**config.mk**
```make
export PLATFORM = asap7
export DESIGN_NAME = filt_seq_ctrl_flat
export DESIGN_NICKNAME = d
export VERILOG_FILES = /design/src/rtl/filt_seq_pkg.sv /design/src/rtl/filt_seq_ctrl_if.sv /design/src/rtl/filt_seq_ctrl_seq_delay_line.sv /design/src/rtl/filt_seq_ctrl.sv /design/src/flat_wrapper.sv
export SDC_FILE = /design/constraint.sdc
export NUM_CORES = 1
export LEC_CHECK = 0
export BUFFER_PORTS_ARGS = -buffer_cell BUFx2_ASAP7_75t_R
export CELL_PAD_IN_SITES_DETAIL_PLACEMENT = 1
export CELL_PAD_IN_SITES_GLOBAL_PLACEMENT = 1
export CORE_ASPECT_RATIO = 0.9
export CORE_MARGIN = 1
export CORE_UTILIZATION = 45
export CORNER = BC
export DETAILED_ROUTE_END_ITERATION = 8
export GPL_TIMING_DRIVEN = 0
export PLACE_DENSITY_LB_ADDON = 0.1
export SLEW_MARGIN = 5
export SYNTH_ARGS = -nofsm -noshare
export SYNTH_HDL_FRONTEND = slang
export SYNTH_HIERARCHICAL = 1
export SYNTH_MINIMUM_KEEP_SIZE = 0
export SYNTH_SLANG_ARGS = --single-unit
```
**constraint.sdc**
```tcl
# times in ps, capacitances in fF
create_clock -name clk -period 350 [get_ports clk]
set_input_delay 17.5 -clock clk [delete_from_list [all_inputs] [get_ports clk]]
set_output_delay 17.5 -clock clk [all_outputs]
set_load 0.5 [all_outputs]
```
**src/rtl/filt_seq_pkg.sv**
```systemverilog
// Shared constants and state encoding for the image-filter sweep sequencer.
// FSEQ_STEP_EN (optional define) gates RUN-state issues on a step pulse.
package filt_seq_pkg;

  // Defaults shared with the src/dst meminferida instantiations.
  localparam int DEFAULT_ADDR_BITS = 10;
  localparam int PIX_WIDTH         = 24;
  localparam int FILTER_LAT_MAX    = 7;

  typedef enum logic [1:0] {
    S_IDLE  = 2'b00,
    S_RUN   = 2'b01,
    S_DRAIN = 2'b10,
    S_DONE  = 2'b11
  } seq_state_e;

endpackage

```
**src/rtl/filt_seq_ctrl_if.sv**
```systemverilog
// Control/status bundle between the top-level control logic and the sweep sequencer.
// The master side drives the sweep request; the slave side is the sequencer.
interface filt_seq_ctrl_if
  import filt_seq_pkg::*;
#(
  parameter int ADDR_BITS = DEFAULT_ADDR_BITS
);

  logic                 start;
  logic [ADDR_BITS-1:0] last_addr;
  logic                 stall;
  logic                 step;
  logic [ADDR_BITS-1:0] src_addr;
  logic [ADDR_BITS-1:0] dst_addr;
  logic                 dst_we;
  logic                 busy;
  logic                 done;

  modport master (
    output start, last_addr, stall, step,
    input  src_addr, dst_addr, dst_we, busy, done
  );

  modport slave (
    input  start, last_addr, stall, step,
    output src_addr, dst_addr, dst_we, busy, done
  );

endinterface

```
**src/rtl/filt_seq_ctrl_seq_delay_line.sv**
```systemverilog
// Fixed-depth shift register used to carry {valid, addr} alongside the RAM read
// and filter pipeline so the dst write lands on the matching address.
module seq_delay_line #(
  parameter int DEPTH = 1,
  parameter int WIDTH = 1
) (
  input  logic             clk,
  input  logic             reset,
  input  logic [WIDTH-1:0] din,
  output logic [WIDTH-1:0] dout
);

  logic [WIDTH-1:0] stage_q [DEPTH];

  // NOTE: every stage is reset (it is only a few flops) so a mid-sweep reset
  // clears all in-flight valid bits at once instead of draining stale writes.
  always_ff @(posedge clk or negedge reset) begin
    if (!reset) begin
      for (int i = 0; i < DEPTH; i++) stage_q[i] <= '0;
    end else begin
      stage_q[0] <= din;
      for (int i = 1; i < DEPTH; i++) stage_q[i] <= stage_q[i-1];
    end
  end

  assign dout = stage_q[DEPTH-1];

endmodule

```
**src/rtl/filt_seq_ctrl.sv**
```systemverilog
// Start/done sequencer: src RAM read -> FILTER_LAT filter -> dst RAM write, one pixel per cycle.
// Define FSEQ_STEP_EN to issue only on step pulses (single-step debug).
module filt_seq_ctrl
  import filt_seq_pkg::*;
#(
  parameter int ADDR_BITS  = DEFAULT_ADDR_BITS,
  parameter int FILTER_LAT = 1
) (
  input logic            clk,
  input logic            reset,
  filt_seq_ctrl_if.slave bus
);

  // One stage for the synchronous src read plus one per filter stage.
  localparam int PIPE_DEPTH = 1 + FILTER_LAT;
  localparam int PIPE_WIDTH = 1 + ADDR_BITS;

  seq_state_e           state_q, state_d;
  logic [ADDR_BITS-1:0] src_addr_q, src_addr_d;
  logic [ADDR_BITS-1:0] last_q, last_d;
  logic                 step_ok;
  logic                 issue_v;
  logic                 at_last;
  logic [PIPE_WIDTH-1:0] pipe_out;
  logic                 pipe_valid;
  logic [ADDR_BITS-1:0] pipe_addr;

`ifdef FSEQ_STEP_EN
  assign step_ok = bus.step;
`else
  assign step_ok = 1'b1;
`endif

  assign issue_v = (state_q == S_RUN) && !bus.stall && step_ok;
  assign at_last = (src_addr_q == last_q);

  // NOTE: every output of this block gets a default first, so no path leaves
  // a variable unassigned and no latch is inferred.
  always_comb begin
    state_d    = state_q;
    src_addr_d = src_addr_q;
    last_d     = last_q;
    unique case (state_q)
      S_IDLE: begin
        if (bus.start) begin
          last_d     = bus.last_addr;
          src_addr_d = '0;
          state_d    = S_RUN;
        end
      end
      S_RUN: begin
        // The final address parks in src_addr so a full-RAM sweep never wraps.
        if (issue_v) begin
          if (at_last) state_d = S_DRAIN;
          else         src_addr_d = src_addr_q + ADDR_BITS'(1);
        end
      end
      S_DRAIN: begin
        // Addresses leave the pipe in issue order, so the last address is the last write.
        if (pipe_valid && (pipe_addr == last_q)) state_d = S_DONE;
      end
      S_DONE:  state_d = S_IDLE;
      default: state_d = S_IDLE;
    endcase
  end

  // NOTE: non-blocking assignments here so all flops update from pre-edge values.
  always_ff @(posedge clk or negedge reset) begin
    if (!reset) begin
      state_q    <= S_IDLE;
      src_addr_q <= '0;
      last_q     <= '0;
    end else begin
      state_q    <= state_d;
      src_addr_q <= src_addr_d;
      last_q     <= last_d;
    end
  end

  seq_delay_line #(
    .DEPTH (PIPE_DEPTH),
    .WIDTH (PIPE_WIDTH)
  ) u_pipe (
    .clk   (clk),
    .reset (reset),
    .din   ({issue_v, src_addr_q}),
    .dout  (pipe_out)
  );

  assign pipe_valid = pipe_out[PIPE_WIDTH-1];
  assign pipe_addr  = pipe_out[ADDR_BITS-1:0];

  assign bus.src_addr = src_addr_q;
  assign bus.dst_addr = pipe_addr;
  assign bus.dst_we   = pipe_valid;
  assign bus.busy     = (state_q == S_RUN) || (state_q == S_DRAIN);
  assign bus.done     = (state_q == S_DONE);

endmodule

```
**src/flat_wrapper.sv**
```systemverilog
// flat-port wrapper written by rule: the top's interface ports become plain ports
module filt_seq_ctrl_flat import filt_seq_pkg::*;
#(
  parameter int ADDR_BITS  = DEFAULT_ADDR_BITS,
  parameter int FILTER_LAT = 1
)
  (clk, reset, bus_start, bus_last_addr, bus_stall, bus_step, bus_src_addr, bus_dst_addr, bus_dst_we, bus_busy, bus_done);
  filt_seq_ctrl_if #(.ADDR_BITS(ADDR_BITS)) bus_i ();
  input logic clk;
  input logic reset;
  input wire logic [$bits(bus_i.start)-1:0] bus_start;
  input wire logic [$bits(bus_i.last_addr)-1:0] bus_last_addr;
  input wire logic [$bits(bus_i.stall)-1:0] bus_stall;
  input wire logic [$bits(bus_i.step)-1:0] bus_step;
  output wire logic [$bits(bus_i.src_addr)-1:0] bus_src_addr;
  output wire logic [$bits(bus_i.dst_addr)-1:0] bus_dst_addr;
  output wire logic [$bits(bus_i.dst_we)-1:0] bus_dst_we;
  output wire logic [$bits(bus_i.busy)-1:0] bus_busy;
  output wire logic [$bits(bus_i.done)-1:0] bus_done;
  assign bus_i.start = bus_start;
  assign bus_i.last_addr = bus_last_addr;
  assign bus_i.stall = bus_stall;
  assign bus_i.step = bus_step;
  assign bus_src_addr = bus_i.src_addr;
  assign bus_dst_addr = bus_i.dst_addr;
  assign bus_dst_we = bus_i.dst_we;
  assign bus_busy = bus_i.busy;
  assign bus_done = bus_i.done;
  filt_seq_ctrl #(.ADDR_BITS(ADDR_BITS), .FILTER_LAT(FILTER_LAT)) u_core (.clk(clk), .reset(reset), .bus(bus_i));
endmodule
```
**asap7_excerpts/config.mk**
```make
# Excerpt of asap7/config.mk
# A value set with ?= is a default, which the design's own settings replace.
export DONT_USE_CELLS          = *x1p*_ASAP7* *xp*_ASAP7*
export DONT_USE_CELLS          += SDF* ICG*
export PLACE_DENSITY ?= 0.60
export MIN_ROUTING_LAYER       ?= M2
export MIN_CLK_ROUTING_LAYER   ?= M4
export MAX_ROUTING_LAYER       ?= M7
```
**asap7_excerpts/tech.lef**
```lef
# Excerpt of asap7/lef/asap7_tech_1x_201209.lef
LAYER M2
  TYPE ROUTING ;
  DIRECTION HORIZONTAL ;
  WIDTH 0.018 ;
  PITCH 0.045 0.036 ;
END M2
LAYER M3
  TYPE ROUTING ;
  DIRECTION VERTICAL ;
  PITCH 0.036 ;
  WIDTH 0.018 ;
END M3
LAYER M4
  TYPE ROUTING ;
  DIRECTION HORIZONTAL ;
  PITCH 0.048 ;
  WIDTH 0.024 ;
END M4
LAYER M5
  TYPE ROUTING ;
  DIRECTION VERTICAL ;
  PITCH 0.048 ;
  WIDTH 0.024 ;
END M5
LAYER M6
  TYPE ROUTING ;
  DIRECTION HORIZONTAL ;
  PITCH 0.064 ;
  WIDTH 0.032 ;
END M6
LAYER M7
  TYPE ROUTING ;
  DIRECTION VERTICAL ;
  PITCH 0.064 ;
  WIDTH 0.032 ;
  TYPE ROUTING ;
  DIRECTION VERTICAL ;
END M7
# Excerpt of asap7/lef/asap7sc7p5t_28_R_1x_220121a.lef
SITE asap7sc7p5t
  CLASS CORE ;
  SIZE 0.054 BY 0.270 ;
END asap7sc7p5t
```
**asap7_excerpts/setRC.tcl**
```tcl
# Excerpt of asap7/setRC.tcl
# kohm/um and fF/um, for estimates until the routed wires are extracted.
set_layer_rc -layer M2 -resistance 4.62311E-02 -capacitance 1.84542E-01
set_layer_rc -layer M3 -resistance 3.63251E-02 -capacitance 1.53955E-01
set_layer_rc -layer M4 -resistance 2.03083E-02 -capacitance 1.89434E-01
set_layer_rc -layer M5 -resistance 1.93005E-02 -capacitance 1.71593E-01
set_layer_rc -layer M6 -resistance 1.18619E-02 -capacitance 1.76146E-01
set_layer_rc -layer M7 -resistance 1.25311E-02 -capacitance 1.47030E-01
set_wire_rc -signal -resistance 3.23151E-02 -capacitance 1.73323E-01
set_wire_rc -clock -resistance 5.13971E-02 -capacitance 1.44549E-01
```
**asap7_excerpts/cells.lib**
```liberty
/* Excerpt of the cell library that the flow read, with its values unchanged. It holds, for a
   selection of cell families, the type with the most instances after synthesis (run 1). Some cells
   of the worst setup path after synthesis (run 1) are included. Some of that path's arcs have their
   delay table, in full. Of an arc's conditions, only those that set its delay on the path are kept.
   The other tables are samples, cut to their first index points. All files have the units and
   conditions of the first. Everything else is left out. */
/* asap7/lib/NLDM/asap7sc7p5t_AO_RVT_FF_nldm_211120.lib.gz */
library (asap7sc7p5t_AO_RVT_FF_nldm_211120) {
  delay_model : table_lookup;
  capacitive_load_unit (1,ff);
  leakage_power_unit : "1pW";
  time_unit : "1ps";
  voltage_unit : "1V";
  nom_temperature : 0;
  nom_voltage : 0.77;
  operating_conditions (PVT_0P77V_0C) {
    process : 1;
    temperature : 0;
    voltage : 0.77;
  }
  cell (AO21x1_ASAP7_75t_R) {
    area : 0.08748;
    leakage_power () {
      value : 82.0151;
    }
    pin (Y) {
      direction : output;
      function : "(A1 * A2) + (B)";
      max_capacitance : 46.08;
    }
    pin (A1) {
      direction : input;
      capacitance : 0.620008;
    }
    pin (A2) {
      direction : input;
      capacitance : 0.634173;
    }
    pin (B) {
      direction : input;
      capacitance : 0.634463;
    }
  }
}
/* asap7/lib/NLDM/asap7sc7p5t_INVBUF_RVT_FF_nldm_220122.lib.gz */
library (asap7sc7p5t_INVBUF_RVT_FF_nldm_211120) {
  cell (INVx3_ASAP7_75t_R) {
    area : 0.0729;
    leakage_power () {
      value : 97.8486;
    }
    pin (Y) {
      direction : output;
      function : "!A";
      max_capacitance : 92.16;
    }
    pin (A) {
      direction : input;
      capacitance : 1.95945;
    }
  }
}
/* asap7/lib/NLDM/asap7sc7p5t_OA_RVT_FF_nldm_211120.lib.gz */
library (asap7sc7p5t_OA_RVT_FF_nldm_211120) {
  lu_table_template (delay_template_7x7_x1) {
    variable_1 : input_net_transition;
    variable_2 : total_output_net_capacitance;
  }
  cell (OAI21x1_ASAP7_75t_R) {
    area : 0.11664;
    pin (Y) {
      direction : output;
      function : "(!A1 * !A2) + (!B)";
      max_capacitance : 46.08;
      timing () {
        related_pin : "A2";
        timing_sense : negative_unate;
        timing_type : combinational;
        cell_rise (delay_template_7x7_x1) {
          index_1 ("5, 10, 20, 40, 80, 160, 320");
          index_2 ("0.72, 1.44, 2.88, 5.76, 11.52, 23.04, 46.08");
          values ( \
            "7.62249, 9.5004, 13.1941, 20.5259, 35.1274, 64.3086, 122.646", \
            "8.79694, 10.7015, 14.4116, 21.754, 36.3768, 65.5727, 123.861", \
            "10.6223, 12.7978, 16.8088, 24.1873, 38.8103, 68.0325, 126.366", \
            "13.2696, 15.9262, 20.5735, 28.794, 43.4584, 72.717, 131.206", \
            "17.2274, 20.5181, 26.2519, 36.0986, 52.9224, 82.4706, 140.835", \
            "23.354, 27.4966, 34.5892, 46.7621, 66.4664, 100.974, 160.968", \
            "32.9131, 38.2257, 47.4283, 62.7154, 87.3468, 128.026, 197.173" \
          );
        }
      }
    }
    pin (A1) {
      direction : input;
      capacitance : 1.23921;
    }
    pin (A2) {
      direction : input;
      capacitance : 1.07892;
    }
    pin (B) {
      direction : input;
      capacitance : 1.37889;
    }
  }
}
/* asap7/lib/NLDM/asap7sc7p5t_SIMPLE_RVT_FF_nldm_211120.lib.gz */
library (asap7sc7p5t_SIMPLE_RVT_FF_nldm_250407) {
  lu_table_template (delay_template_7x7) {
    variable_1 : input_net_transition;
    variable_2 : total_output_net_capacitance;
  }
  cell (NOR2x1_ASAP7_75t_R) {
    area : 0.08748;
    cell_leakage_power : 45.8729;
    leakage_power () {
      value : 45.8729;
    }
    pin (Y) {
      direction : output;
      function : "(!A * !B)";
      max_capacitance : 46.08;
    }
    pin (A) {
      direction : input;
      capacitance : 1.08944;
    }
    pin (B) {
      direction : input;
      capacitance : 1.10419;
    }
  }
  cell (XOR2x2_ASAP7_75t_R) {
    area : 0.16038;
    cell_leakage_power : 157.72;
    leakage_power () {
      value : 157.72;
    }
    pin (Y) {
      direction : output;
      function : "(A * !B) + (!A * B)";
      max_capacitance : 92.16;
      timing () {
        related_pin : "A";
        timing_sense : positive_unate;
        timing_type : combinational;
        when : "!B";
        cell_fall (delay_template_7x7) {
          index_1 ("5, 10, 20, 40, 80, 160, 320");
          index_2 ("1.44, 2.88, 5.76, 11.52, 23.04, 46.08, 92.16");
          values ( \
            "18.7489, 21.3266, 25.5636, 32.9249, 46.6309, 73.4954, 126.992", \
            "20.2846, 22.86, 27.0952, 34.4645, 48.1726, 75.0396, 128.57", \
            "23.4707, 26.0325, 30.2648, 37.6291, 51.3328, 78.2185, 131.709", \
            "28.8609, 31.5017, 35.8033, 43.1942, 56.9436, 83.8125, 137.337", \
            "36.4853, 39.239, 43.6695, 51.2201, 65.0607, 91.9903, 145.508", \
            "47.3014, 50.3441, 55.0196, 62.7482, 76.6215, 103.519, 157.153", \
            "63.3813, 66.7317, 71.8856, 79.9796, 93.9777, 120.892, 174.429" \
          );
        }
      }
    }
    pin (A) {
      direction : input;
      capacitance : 0.995826;
    }
    pin (B) {
      direction : input;
      capacitance : 1.08174;
    }
  }
}
/* asap7/lib/NLDM/asap7sc7p5t_SEQ_RVT_FF_nldm_220123.lib */
library (asap7sc7p5t_SEQ_RVT_FF_nldm_220123) {
  lu_table_template (delay_template_7x7) {
    variable_1 : input_net_transition;
    variable_2 : total_output_net_capacitance;
  }
  power_lut_template (passive_power_template_7x1) {
    variable_1 : input_transition_time;
  }
  cell (DFFASRHQNx1_ASAP7_75t_R) {
    area : 0.37908;
    leakage_power () {
      value : 190.671;
    }
    pin (QN) {
      direction : output;
      function : "IQN";
      max_capacitance : 46.08;
      timing () {
        related_pin : "CLK";
        timing_sense : non_unate;
        timing_type : rising_edge;
        cell_fall (delay_template_7x7) {
          index_1 ("5, 10, 20, 40, 80, 160, 320");
          index_2 ("0.72, 1.44, 2.88, 5.76, 11.52, 23.04, 46.08");
          values ( \
            "36.5224, 40.4407, 46.7566, 56.3899, 71.9257, 99.6584, 153.253", \
            "38.0546, 41.9779, 48.2945, 57.9249, 73.4601, 101.169, 154.744", \
            "40.8568, 44.7739, 51.0991, 60.73, 76.2625, 103.966, 157.508", \
            "45.0069, 48.9207, 55.2367, 64.8754, 80.4174, 108.155, 161.747", \
            "50.5199, 54.4289, 60.7485, 70.3828, 85.9414, 113.695, 167.257", \
            "57.7569, 61.6462, 67.9493, 77.5765, 93.1119, 120.851, 174.49", \
            "66.8251, 70.6945, 76.9778, 86.5942, 102.135, 129.85, 183.41" \
          );
        }
      }
    }
    pin (CLK) {
      direction : input;
      capacitance : 0.503152;
      internal_power () {
        when : "(!D * !RESETN * !SETN * !QN)";
        rise_power (passive_power_template_7x1) {
          index_1 ("5, 10");
          values ( \
            "0.3345, 0.32966" \
          );
        }
      }
    }
    pin (D) {
      direction : input;
      capacitance : 0.623429;
    }
    pin (RESETN) {
      direction : input;
      capacitance : 0.802909;
    }
    pin (SETN) {
      direction : input;
      capacitance : 1.16446;
    }
    ff (IQN,IQNN) {
      clear : "!SETN";
      clocked_on : "CLK";
      next_state : "!D";
      preset : "!RESETN";
    }
  }
}
```
* Word-level counts from Yosys, hierarchy flattened
Index checks and enable logic that the tools add are counted.
** Word-level totals
- Output and inout port bits :: 23
- Bits in registers :: 44
- Logic and storage cells :: 34
- Bits of input ports :: 15
** Operators by class
- Add/subtract/negate cells :: 1
- Reduce and logical (&&, ||, !) cells :: 9
- Multiplexer cells :: 9
- Eq/ne operators :: 10
** Operators by type and width (number)
- $mux 10 :: 3
- $eq 10x10->1 :: 2
- $pmux 10 s2 :: 1
- $add 10x1->10 const B :: 1
- $mux 2 :: 4
- $pmux 2 s4 :: 1
- $reduce_and 4->1 :: 2
- $ne 2x2->1 const B :: 3
- $eq 2x2->1 const B :: 2
- $ne 2x1->1 const B :: 2
- $eq 2x1->1 const B :: 1
- $logic_and 1x1->1 :: 2
- $logic_not 2->1 :: 1
- $reduce_and 2->1 :: 1
- $reduce_bool 2->1 :: 1
- $logic_not 1->1 :: 1
- $logic_or 1x1->1 :: 1

* Longest topological paths before layout
Gate-level depths: netlist (run 1).
- Depth in word-level cells :: 4
- Depth in mapped cells :: 7
- Mapped depth without buffers :: 5

* Modules after synthesis
Netlist (run 1), hierarchy kept.
** By module, submodules not included
- filt_seq_ctrl :: instances 1, sequential area each 8.340 um^2, cells an instance 151, area each 22.453 um^2
- seq_delay_line :: instances 1, sequential area each 8.340 um^2, cells an instance 56, area each 10.789 um^2

* Worst setup path before layout (run 1)
OpenSTA, ideal clock, no wires.
- Kind :: reg-to-reg
- From :: reg u_core.src_addr_q[0] (netlist: u_core/bus.src_addr[0])
- To :: reg u_core.src_addr_q[1] (netlist: u_core/bus.src_addr[1])
- Data arrival time :: 196.9 ps
- Path slack :: 138.4 ps
- Stages on the path, launching flop included :: 7
- Data required time :: 335.3 ps
- Period minus slack after synthesis :: 211.6 ps
- Path buffers :: 1
- Library setup time :: 14.7 ps
- Cell sequence :: DFFASRHQNx1 XOR2x2 OR4x1 OR3x2 BUFx6f OAI21x1 AO211x2
** Between the ends
- Longest elaborated chain between the ends :: 4
- Elaborated cells between the ends (all ways) :: 7
- Classes of those cells :: add/sub (1); eq/ne (2); mux (3); reduce/logical (1)
** Ends and longest elaborated chain
- start, declared :: RTL line filt_seq_ctrl.sv:19 : logic [ADDR_BITS-1:0] src_addr_q, src_addr_d;
- start signal, assigned :: RTL line filt_seq_ctrl.sv:75 : src_addr_q <= src_addr_d;
- $add 10x1->10 :: RTL line filt_seq_ctrl.sv:55 : else src_addr_d = src_addr_q + ADDR_BITS'(1);
- $mux 10 :: RTL line filt_seq_ctrl.sv:54 : if (at_last) state_d = S_DRAIN;
- $mux 10 :: RTL line filt_seq_ctrl.sv:53 : if (issue_v) begin
- $pmux 10 s2 :: RTL line filt_seq_ctrl.sv:43 : unique case (state_q)
Parallel ways exist; a longest one is shown, timed or not. The select of a mux whose other input is x is not followed.
A chain may end at the register's enable or synchronous reset.

* Final worst setup path (run 1)
- From :: reg u_core.src_addr_q[0] (netlist: u_core/bus.src_addr[0])
- To :: reg u_core.src_addr_q[3] (netlist: u_core/bus.src_addr[3])
Same word-level chain as after synthesis.

* Use of the excerpt's cells after synthesis (run 1)
** Cells by type
- DFFASRHQNx1 :: number 44, area of all instances 16.680 um^2
- INVx3 :: number 22, area of all instances 1.604 um^2
- XOR2x2 :: number 18, area of all instances 2.887 um^2
- AO21x1 :: number 15, area of all instances 1.312 um^2
- NOR2x1 :: number 15, area of all instances 1.312 um^2
- OAI21x1 :: number 2, area of all instances 0.233 um^2
- types not in the excerpt (26) :: number 91, area of all instances 9.215 um^2
- all cells :: number 207, area of all instances 33.242 um^2

* Worst setup path after synthesis (run 1), arc by arc
OpenSTA, ideal clock, no wires.
** Launch
- Kind :: reg-to-reg
- Launch clock arrival :: 0.0 ps
** Arc by arc
- DFFASRHQNx1 :: timing arc CLK to QN, edges rise to fall, slew at the input 0.0 ps, fanout 6, output load 4.73 fF, cell delay 51.4 ps
- XOR2x2 :: timing arc A to Y, edges fall to fall, slew at the input 35.6 ps, fanout 1, output load 0.63 fF, cell delay 26.2 ps
- OR4x1 :: timing arc D to Y, edges fall to fall, slew at the input 7.3 ps, fanout 3, output load 2.36 fF, cell delay 31.7 ps
- OR3x2 :: timing arc C to Y, edges fall to fall, slew at the input 18.2 ps, fanout 6, output load 4.17 fF, cell delay 31.7 ps
- BUFx6f :: timing arc A to Y, edges fall to fall, slew at the input 17.1 ps, fanout 10, output load 10.21 fF, cell delay 19.3 ps
- OAI21x1 :: timing arc A2 to Y, edges fall to rise, slew at the input 12.3 ps, fanout 3, output load 2.51 fF, cell delay 14.0 ps
- AO211x2 :: timing arc A2 to Y, edges rise to rise, slew at the input 26.1 ps, fanout 1, output load 0.62 fF, cell delay 22.6 ps
** End of the path
- Data arrival time :: 196.9 ps
- Data required time :: 335.3 ps
- Path slack :: 138.4 ps

==> run metrics, run 1 <==
CP startpoint u_core/bus.src_addr[0]$_DFFE_PN0P_; Mapped Cells 207; Static Leak 0.0205 uW; Max Used Layer M5; xor and xnor area share after synthesis approximately 10%; Core ar. 70.6 um^2; number of H-tree levels 2; WHS -1.19 ps; filler cell count 530; Starting Density approximately 47%; Util after Layout 59.3%; I/O pin total 38; Crit Reg-Reg Startpoint u_core/bus.src_addr[0]$_DFFE_PN0P_; GRT Total Usage under 10%; DP Wirelength slightly below 500 um; synthesis-stage register bit count 44; post-route antenna net violation count 0; r2r setup slk ~120 ps; Clk network pwr share 13.3%; critical path depth 6; Layout Skew 3.67 ps; reg2reg path depth 6; crit start category flip-flop; first-pass GRT wire length 1020 um; dominant cells by area after synthesis DFFASRHQNx1 50%, XOR2x2 8.7%, INVx3 4.8%; n_diodes 0; commonest non-fill, non-tap cell in the layout BUFx2; Reg clk slew, reported paths approximately 29 ps; Hold Path Class input port to async pin; Critical path destination u_core/bus.src_addr[3]$_DFFE_PN0P_; Cell Area, Synth roughly 33 um^2; Tightest Pin Transition roughly 150 ps; initial DRC count 61; routed len/inst 1.76 um; simple-gate share of the synthesized area roughly 15%; most frequent cells in the layout 76 x BUFx2, 44 x DFFASRHQNx1, 44 x TIEHIx1; CTS Root Buffer Type BUFx2; Switching Fraction approximately 36%; # nets final between 300 and 400; TritonCTS buffer count 5; CP Buf/Inv Count 1; compound-gate portion of the synthesized area a little over an eighth; Slowest-stage cell, CP DFFASRHQNx1; Worst Path Class, Setup flip-flop to flip-flop; violated checks hold timing; reg2reg end u_core/bus.src_addr[3]$_DFFE_PN0P_; DIE HEIGHT ~10 um; Mapped Avg Cell Area ~0.16 um^2; WP data required approximately 380 ps; Worst setup EP type flip-flop; part of the cycle the worst path needs between 60% and 70%; Crit path arrival time between 200 and 300 ps; grt ovf 0; Seq/Total Area, Yosys about half; crit-path cells XOR2x2 > OR4x1 > OR3x2 > BUFx6f > OAI21x1 > AO211x2; area delta synth->final 25.9%; GPL Wtd Cong roughly 0.53; status finished, violations left; Die Wd approximately 11 um; final hold violations 2; Syn. warnings 34; CTS tree done; Routed M3 length 330 um; max incr delay on CP 63 ps; die area between 100 and 150 um^2; Max Slew Vio Count 0; Clock Latency Late Sink approximately 40 ps; Reg power frac 36.9%; row cnt 29; largest family of logic cells by synthesized area simple AND/OR/NAND/NOR gates; worst-path fanout max 10; Peak Freq around 4300 MHz; Switch Pwr ~360 uW; post-synth top area cell DFFASRHQNx1; CTS max path bufs 2; Via density between 5 and 6; WL M4 roughly 36 um; setup violators final 0; clock sink count 44; largest net degree at the start of global routing between 40 and 50; power per cell area about 24,000 nW/um^2; Final Critical Period between 200 and 250 ps; combinational share of power 49.8%; vias in the first global route ~2,100; Synth top area share about half; Max-slew headroom 53.7%; IO Port Bufs 36; WL M2 around 270 um; first drt pass iteration count 2; cts repair resizes 0; DR vias approximately 2,200; Setup TNS Final 0 ps; Internal between 600 and 700 uW; total wire length 652 um; DRC viols 0; delay-heaviest family, CP simple AND/OR/NAND/NOR gates; Adder-Cell Fraction of Synth Area 0%; maxcap violations 0; maximum resistive drop on vdd between 4000 and 5000 uV; RSZ-0062 raised after global routing no; share of post-route cells with drive strength above 1 around 45%; Netlist cell types 32; Pwr Total 998 uW
## registers in the layout, indices dropped and copies added, names as in the netlist
| name | count |
|---|---|
| u_core/u_pipe/dout | 11 |
| u_core/u_pipe/stage_q | 11 |
| u_core/bus.src_addr | 10 |
| u_core/state_q | 2 |
| u_core/last_q | 10 |
## power groups by stage
stage	registers [uW]	logic, uW	clock network, uW
4_1_cts	368	499	135
2_1_floorplan	363	406	0
3_5_place_dp	374	493	0
5_1_grt	373	520	139
3_3_place_gp	372	488	0
6_report	368	497	132
## layer usage
| metal | vias up | global-route usage (%) |
|---|---|---|
| M4 | 24 | 2.04 |
| M6 | 0 | 0 |
| M2 | 1251 | 16.9 |
| M3 | 82 | 15.0 |
| M1 | 820 | - |
| M7 | - | 0 |
| M5 | 0 | 2.03 |
## through the flow
stage                     std cells  setup slack (ps)  instance area (um^2)  hold slack [ps]
final                           371               116                  41.9            -1.19
after CTS                       371               118                  41.9             1.93
after detailed placement        343               123                  39.4             32.7
after global placement          343               124                  39.4             32.4
after global routing            371               112                  41.9             2.76
after floorplan                 249               138                  35.1            0.597
## worst min-delay path by stage
stage,start,end,slack (ps),depth (start not counted)
after floorplan,reset,u_core/bus.src_addr[0]$_DFFE_PN0P_,0.6,0
final,reset,u_core/bus.src_addr[8]$_DFFE_PN0P_,-1,1
after global placement,bus_last_addr[8],u_core/last_q[8]$_DFFE_PN0P_,32,2
after CTS,reset,u_core/bus.src_addr[8]$_DFFE_PN0P_,2,1
after global routing,reset,u_core/state_q[1]$_DFFE_PN0P_,3,1
after detailed placement,bus_last_addr[8],u_core/last_q[8]$_DFFE_PN0P_,33,2
## synthesized netlist by cell type, drive strengths merged
library cell and n:
OAI22 3, AO221 2, OA21 2, INV 36
AND4 6, XNOR2 2, AO21 15, OA211 2
OR5 2, DFFASRHQN 44, TIEHI 2, NAND3 3
AND2 3, AOI21 1, BUF 19, NAND2 5
OR2 3, OA31 3, AND3 7, AO31 1
OR4 4, AOI211 1, OR3 1, NOR2 15
XOR2 19, OAI21 2, AND5 2, AO211 2
## kinds of logic (layout without fill, tap and decap cells)
group / after synthesis / count (layout)
buf+inv: 55 / 119
simple gates: 51 / 51
flops: 44 / 44
compound gates: 34 / 34
xor+xnor: 21 / 21
other cells: 2 / 44
## area by class of cell
type / instances / area, um^2 / share of cell area [%]
tie: 44 / 1.92 / 4.60
buffer: 19 / 1.56 / 3.73
timing repair buffer: 56 / 4.08 / 9.75
multi-input combinational: 106 / 12.7 / 30.3
tap: 58 / 1.69 / 4.04
inverter: 36 / 2.22 / 5.29
sequential: 44 / 16.7 / 39.8
clock buffer: 8 / 1.01 / 2.40
## repair_timing
item / CTS / global route
setup buffers: 0 / 0
hold endpoints to repair: 10 / 0
hold buffers: 20 / 0
No activity file was read; power rests on OpenSTA's default activity.
==> run 2, diff against run 1 <==
--- a/config.mk
+++ b/config.mk
@@ -5,6 +5,7 @@
 export SDC_FILE = /design/constraint.sdc
 export NUM_CORES = 1
 export LEC_CHECK = 0
+export ABC_AREA = 1
 export BUFFER_PORTS_ARGS = -buffer_cell BUFx2_ASAP7_75t_R
 export CELL_PAD_IN_SITES_DETAIL_PLACEMENT = 1
 export CELL_PAD_IN_SITES_GLOBAL_PLACEMENT = 1
==> constraint.sdc (replaced) <==
# times in ps, capacitances in fF
create_clock -name clk -period 230 [get_ports clk]
set_input_delay 11.5 -clock clk [delete_from_list [all_inputs] [get_ports clk]]
set_output_delay 11.5 -clock clk [all_outputs]
set_load 0.5 [all_outputs]
==> run 2 against run 1 <==
Combinational power up 5.2%. Via count down 0.28%. Power up 9.1%. Clock skew up 1.1 ps. First-iteration DRC count down 38%. The flow now finishes without violations. Critical path type unchanged. Design area up 4.2%. Synthesized area up 5.2%. Global-route usage down 0.36 points. Sequential cell count unchanged. Non-clock buffer count down 2. Die area up 4.2%. Largest cell class unchanged.
==> run metrics, run 2 <==
# nets final 353 (+8.0%); crit start category flip-flop; Crit path arrival time 237 ps (-25 ps); Static Leak 0.0210 uW (+2.7%); RSZ-0062 raised after global routing no; DIE HEIGHT 10.4 um (+2.1%); IO Port Bufs 36 (unchanged); I/O pin total 38 (unchanged); CP Buf/Inv Count 0 (-1); DP Wirelength 471 um (-2.0%); Clock Latency Late Sink 41 ps (about the same); total wire length 618 um (-5.2%); Worst Path Class, Setup flip-flop to flip-flop; Final Critical Period 209 ps (-24.7 ps); routed len/inst 1.55 um (-12%); CTS max path bufs 2 (unchanged); Core ar. 74.8 um^2 (+5.9%); crit-path cells XNOR2x1 > NAND2x1 > NOR2x1 > NAND2x2 > NOR2x2 > AOI21x1 > NAND2x1 > NAND2x1; CP dominant cell by count NAND2x1; M3 Track Usage GR 13.4% (-1.7 points); DRC viols 0 (unchanged); Syn. warnings 34 (unchanged); GPL Wtd Cong 0.522 (-1.7%); final hold violations 0 (-2); Mapped Avg Cell Area 0.152 um^2 (-5.3%); maxcap violations 0 (unchanged); most common cell in the netlist DFFASRHQNx1; commonest non-fill, non-tap cell in the layout BUFx2; ys flop type DFFASRHQNx1; fin worst setup slack 20.6 ps (-95.3 ps); most frequent cells in the layout 79 x BUFx2, 44 x DFFASRHQNx1, 44 x TIEHIx1; Tightest Pin Transition 148 ps (+0.128 ps); Max-slew headroom 53.7% (about the same); filler cell count 546 (+3.0%); Peak Freq 4770 MHz (+12%); M2 usage 16.9% (about the same); largest net degree at the start of global routing 45 (unchanged); delay-heaviest family, CP simple AND/OR/NAND/NOR gates; max incr delay on CP 66 ps (+3 ps); clock sink count 44 (unchanged); row cnt 30 (+3.4%); Mapped Cells 230 (+11%); list of most frequent post-synthesis cells 44 x DFFASRHQNx1, 28 x NAND2x1, 25 x NOR2x1; worst-path fanout max 8 (-2); synthesis-stage register bit count 44 (unchanged); Slowest-stage cell, CP DFFASRHQNx1; number of H-tree levels 2 (unchanged); share of post-route cells with drive strength above 1 41.6% (-3.8 points); WP data required 257 ps (-120 ps); status complete, no violations; busiest grt layer M2; Netlist cell types 26 (-19%); post-CTS setup buffer count 0 (unchanged); setup violators final 0 (unchanged); part of the cycle the worst path needs 91.1% (+24 points); post-route antenna net violation count 0 (unchanged); TritonCTS buffer count 5 (unchanged); Synth top area share 47.7% (-2.5 points); maximum resistive drop on vdd 5980 uV (+45%); CTS tree done; Die Wd 11.3 um (+2.1%); post-synthesis async set-or-reset flop share 100% (unchanged); grt ovf 0 (unchanged); die area 117 um^2 (+4.2%); pre-CTS setup slack 25.1 ps (-97.7 ps); GR M4 Demand/Resource 1.75% (-0.28 points); first-pass GRT wire length 1030 um (+0.78%); Via density 5.44 (-7.3%); power per cell area 24,900 nW/um^2 (+4.7%); first drt pass iteration count 4 (+2); Setup TNS Final 0 ps (unchanged); Hold Path Class input port to async pin; CTS Root Buffer Type BUFx2; Reg clk slew, reported paths 30 ps (+2 ps); initial DRC count 38 (-38%); Worst setup EP type flip-flop; dominant cells by area after synthesis DFFASRHQNx1 48%, NAND2x1 7.0%, NOR2x1 6.3%; post-synth top area cell DFFASRHQNx1; Layout Skew 4.75 ps (+1.09 ps); area delta synth->final 24.7%; vias in the first global route 2,087 (+1.4%); DR vias 2,171 (-0.28%); Cell Area, Synth 35.0 um^2 (+5.2%); Starting Density 46.8% (-0.31 points); GRT Total Usage 7.02% (-0.36 points); Max Slew Vio Count 0 (unchanged); Seq/Total Area, Yosys 47.7% (-2.5 points); n_diodes 0 (unchanged)
run 2: cell types whose count changed after synthesis, sizes merged, moves of 4 or more:
cell / delta
OR4: -4
AO21: -4
XNOR2: +8
NOR2: +13
BUF: -5
XOR2: -6
NOR3: +5
AOI21: +4
AND4: -6
NAND2: +24
OAI21: +10
run 2: worst paths after layout:
check	startpoint	end	slack (ps)	cells after the start
setup / recovery	u_core/bus.src_addr[0]$_DFFE_PN0P_	u_core/bus.src_addr[5]$_DFFE_PN0P_	21	8
hold / removal	reset	u_core/u_pipe/stage_q[19]$_DFF_PN0_	2	2
setup reg to reg	u_core/bus.src_addr[0]$_DFFE_PN0P_	u_core/bus.src_addr[5]$_DFFE_PN0P_	21	8
hold reg to reg	u_core/u_pipe/stage_q[16]$_DFF_PN0_	u_core/u_pipe/dout[5]$_DFF_PN0_	31	1
max in group asynchronous	reset	u_core/u_pipe/stage_q[14]$_DFF_PN0_	190	2
min in group clk	bus_start	u_core/state_q[0]$_DFFE_PN0P_	4	4
run 2: where the power goes:
| group | switching (uW) | leakage [uW] | internal [uW] |
|---|---|---|---|
| Sequential | 95.1 | 0.00465 | 310 |
| Combinational | 259 | 0.0158 | 263 |
| Clock | 93.2 | 0.000538 | 67.0 |
| Total | 448 | 0.0210 | 640 |
run 2: routing by layer:
metal	routed length, um	vias up
M6	0	0
M5	21	0
M1	-	840
M4	46	21
M3	294	83
M2	255	1227
M7	0	-
run 2: area by class of cell:
class / instances / area (um^2) / share of cell area (%)
Sequential cell: 44 / 16.7 / 38.2
Clock inverter: 1 / 0.0729 / 0.167
Tap cell: 60 / 1.75 / 4.01
Clock buffer: 7 / 0.671 / 1.54
Timing Repair Buffer: 59 / 4.30 / 9.86
Inverter: 38 / 2.39 / 5.48
Tie cell: 44 / 1.92 / 4.41
Buffer: 14 / 1.02 / 2.34
Multi-Input combinational cell: 132 / 14.8 / 34.0
run 2: what timing repair did:
action | CTS | global route
endpoints found under the setup margin | 0 | 1
hold endpoints to repair | 47 | 0
hold buffers | 23 | 0
resized for setup | 0 | 1
run 2: cell families (layout without fill, tap and decap cells):
family / after synthesis / after routing / synth area share, %
AO/OA/AOI/OAI: 33 / 33 / 9.88
XOR/XNOR: 23 / 23 / 10.9
buffers and inverters: 52 / 119 / 9.71
flip-flops: 44 / 44 / 47.7
other: 2 / 44 / 0.250
AND/OR/NAND/NOR: 76 / 76 / 21.6
run 2: worst register-to-register path: stages (launching register included):
cell,delay (ps)
DFFASRHQNx1,66
XNOR2x1,24
NAND2x1,11
NOR2x1,13
NAND2x2,17
NOR2x2,10
AOI21x1,34
NAND2x1,13
NAND2x1,10
run 2: metrics by stage:
stage	hold WS, ps	instance area, um^2	power [uW]	std cells	utilization (%)
global route	1.19	43.6	1130	399	58.3
CTS	2.70	43.6	1100	399	58.3
global placement	26.5	41.2	921	368	55.1
floorplan	-5.40	36.8	846	272	-
detailed placement	26.6	41.2	931	368	55.1
finish	2.35	43.6	1090	399	58.3
==> run 3, diff against run 2 <==
--- a/config.mk
+++ b/config.mk
@@ -19,6 +19,4 @@
 export SLEW_MARGIN = 5
 export SYNTH_ARGS = -nofsm -noshare
 export SYNTH_HDL_FRONTEND = slang
-export SYNTH_HIERARCHICAL = 1
-export SYNTH_MINIMUM_KEEP_SIZE = 0
 export SYNTH_SLANG_ARGS = --single-unit
==> run 3 against run 2 <==
The run now ends with hold timing unresolved. Clock skew is 0.064 ps higher. Register-to-register slack worse by 9 ps. Design area rose by 0.20%. Critical path type unchanged.
==> run metrics, run 3 <==
combined area of the multi-input logic cells 15.5 um^2 (+4.6%); filler cell count 581 (+6.4%); vias in the first global route 2,142 (+2.6%); Tightest Pin Transition 158 ps (+9.88 ps); most common cell in the netlist DFFASRHQNx1; Hold Path Class input port to async pin; Core ar. 74.8 um^2 (unchanged); Final Critical Period 218 ps (+8.69 ps); commonest non-fill, non-tap cell in the layout BUFx2; Max Slew Vio Count 0 (unchanged); cts repair resizes 0 (unchanged); M2 usage 16.5% (-0.38 points); power per cell area 16,200 nW/um^2 (-35%); Inst Count DP 377 (+2.4%); FF/Latch Area 16.7 um^2 (unchanged); Mapped Avg Cell Area 0.147 um^2 (-3.1%); maximum resistive drop on vdd 4090 uV (-32%); most frequent cells in the layout 77 x BUFx2, 44 x DFFASRHQNx1, 44 x TIEHIx1; combinational share of power 33.8% (-14 points); Reg clk slew, reported paths 30 ps (about the same); max incr delay on CP 57 ps (-9 ps); Post-Layout Cell Count 408 (+2.3%); busiest grt layer M2; Via density 5.42 (-0.45%); grt ovf 0 (unchanged); dominant cells by area after synthesis DFFASRHQNx1 48%, NAND2x1 8.5%, NOR2x1 6.5%; CTS max path bufs 2 (unchanged); Syn. warnings 1 (-97%); Slowest-stage cell, CP DFFASRHQNx1; post-route antenna net violation count 0 (unchanged); WP data required 256 ps (about the same); final hold violations 6 (+6); status finished, violations left; ys flop type DFFASRHQNx1; initial DRC count 64 (+68%); row cnt 30 (unchanged); WHS -2.05 ps (-4.40 ps); Crit path arrival time 245 ps (+8 ps); n_diodes 0 (unchanged); Clk network pwr share 21.3% (+6.6 points); post-synthesis async set-or-reset flop share 100% (unchanged); GPL Wtd Cong 0.519 (-0.56%); Die Wd 11.3 um (+0.12%); CTS tree done; Switching Fraction 34.9% (-6.2 points); Worst setup EP type flip-flop; GR M4 Demand/Resource 2.42% (+0.67 points); list of most frequent post-synthesis cells 44 x DFFASRHQNx1, 38 x INVx1, 34 x NAND2x1; Reg power frac 44.9% (+7.7 points); crit start category flip-flop; violated checks hold timing; crit-path cells INVx2 > NOR2x2 > INVx1 > OAI21x1 > NAND2x1 > NAND2x1; part of the cycle the worst path needs 94.8% (+3.8 points); total wire length 622 um (+0.65%); CTS Root Buffer Type BUFx2; Synth top area share 47.5% (-0.14 points); DIE HEIGHT 10.4 um (+0.11%); Pwr Total 706 uW (-35%); DRC viols 0 (unchanged); area delta synth->final 24.6% (about the same); routed len/inst 1.52 um (-1.6%); first drt pass iteration count 3 (-1); Switch Pwr 247 uW (-45%); setup violators final 0 (unchanged); Mapped Cells 238 (+3.5%); Static Leak 0.0219 uW (+4.2%); RSZ-0062 raised after global routing no; Starting Density 46.9% (+0.14 points); number of H-tree levels 2 (unchanged); IO Port Bufs 36 (unchanged); Seq/Total Area, Yosys 47.5% (-0.14 points); I/O pin total 38 (unchanged); Netlist cell types 26 (unchanged); synthesis-stage register bit count 44 (unchanged); CP dominant cell by count NAND2x1; post-CTS setup buffer count 0 (unchanged); Max-slew headroom 50.6% (-3.1 points); clock sink count 44 (unchanged); worst-path fanout max 8 (unchanged); Cell Area, Synth 35.1 um^2 (+0.29%); first-pass GRT wire length 1020 um (-0.97%); GRT Total Usage 6.94% (-0.081 points); DP Wirelength 478 um (+1.5%); share of post-route cells with drive strength above 1 33.6% (-8.0 points); Worst Path Class, Setup flip-flop to flip-flop; maxcap violations 0 (unchanged); Layout Skew 4.82 ps (+0.0645 ps); Clock Latency Late Sink 41 ps (about the same); post-synth top area cell DFFASRHQNx1; Internal 460 uW (-28%); largest net degree at the start of global routing 45 (unchanged); die area 117 um^2 (+0.22%); Peak Freq 4580 MHz (-4.0%); M3 Track Usage GR 13.3% (-0.052 points); # nets final 362 (+2.5%); TritonCTS buffer count 5 (unchanged); DR vias 2,210 (+1.8%); Setup TNS Final 0 ps (unchanged); CTS Hold Bufs 23 (unchanged)
run 3: cell count changes in the layout (fill, tap and decap cells not counted), moves of 3 or more:
| cell | delta |
|---|---|
| NAND2x1 | +6 |
| INVx3 | -23 |
| XOR2x2 | +4 |
| AOI21x1 | +3 |
| XOR2x1 | -4 |
| INVx1 | +28 |
| OAI21x1 | -7 |
| AND2x2 | -3 |
| INVx2 | -3 |
run 3: worst max-delay path: cells and delay by family (launching register included):
| kind | cells | cell delay [ps] |
|---|---|---|
| AOI/OAI and AO/OA | 1 | 50 |
| buffers and inverters | 2 | 48 |
| DFF | 1 | 57 |
| and+or+nand+nor | 3 | 44 |
run 3: logic make-up (layout without fill, tap and decap cells):
group	Yosys count	count (layout)	share of synthesized area (%)
buffers and inverters	54	121	8.15
XOR/XNOR	24	24	11.1
AO/OA/AOI/OAI	33	33	10.1
flip-flops	44	44	47.5
other	1	44	0.125
AND/OR/NAND/NOR	82	82	22.9
run 3: per-layer routing:
layer | share of wire, % | vias to the layer above | wire, um
M1 | - | 876 | -
M2 | 42 | 1237 | 260
M3 | 49 | 76 | 305
M4 | 6.1 | 21 | 38
M5 | 2.7 | 0 | 17
M6 | 0 | 0 | 0
M7 | 0 | - | 0
run 3: area by class of cell:
class / instances / area share [%]
clock buffers: 7 / 1.40
plain buffers: 13 / 2.33
flip-flops and latches: 44 / 38.2
repair buffers: 59 / 9.84
inverters: 41 / 4.20
multi-input cells: 139 / 35.5
clock inverters: 1 / 0.200
tie cells: 44 / 4.40
well taps: 60 / 4.00
run 3: path summary, 6_finish.rpt:
check / slack [ps] / start / depth (start not counted) / to
worst max-delay path: 12 / u_core.state_q[1]$_DFFE_PN0P_ / 6 / u_core.bus.src_addr[7]$_DFFE_PN0P_
worst min-delay path: -2 / reset / 2 / u_core.u_pipe.stage_q[16]$_DFF_PN0_
worst max register to register: 12 / u_core.state_q[1]$_DFFE_PN0P_ / 6 / u_core.bus.src_addr[7]$_DFFE_PN0P_
worst min register to register: 27 / u_core.u_pipe.stage_q[11]$_DFF_PN0_ / 1 / u_core.u_pipe.dout[0]$_DFF_PN0_
max in group asynchronous: 189 / reset / 2 / u_core.last_q[5]$_DFFE_PN0P_
min in group clk: 4 / bus_last_addr[1] / 4 / u_core.last_q[1]$_DFFE_PN0P_
run 3: power groups by stage:
stage / clock [uW] / combinational [uW] / sequential [uW]
after global placement: 0 / 229 / 325
after global routing: 161 / 253 / 320
after CTS: 153 / 241 / 318
final: 151 / 238 / 317
after detailed placement: 0 / 231 / 325
after floorplan: 0 / 177 / 320
run 3: per-stage QoR:
step                      setup slack [ps]  hold WS (ps)  utilization [%]  instance area, um^2
after global placement                20.7          26.3             55.3                 41.3
after CTS                             12.2          2.62             58.4                 43.7
after floorplan                       37.8         -5.40                -                 37.0
after global routing                  2.52         0.466             58.4                 43.7
after detailed placement              18.1          26.5             55.3                 41.3
final                                 11.9         -2.05             58.4                 43.7
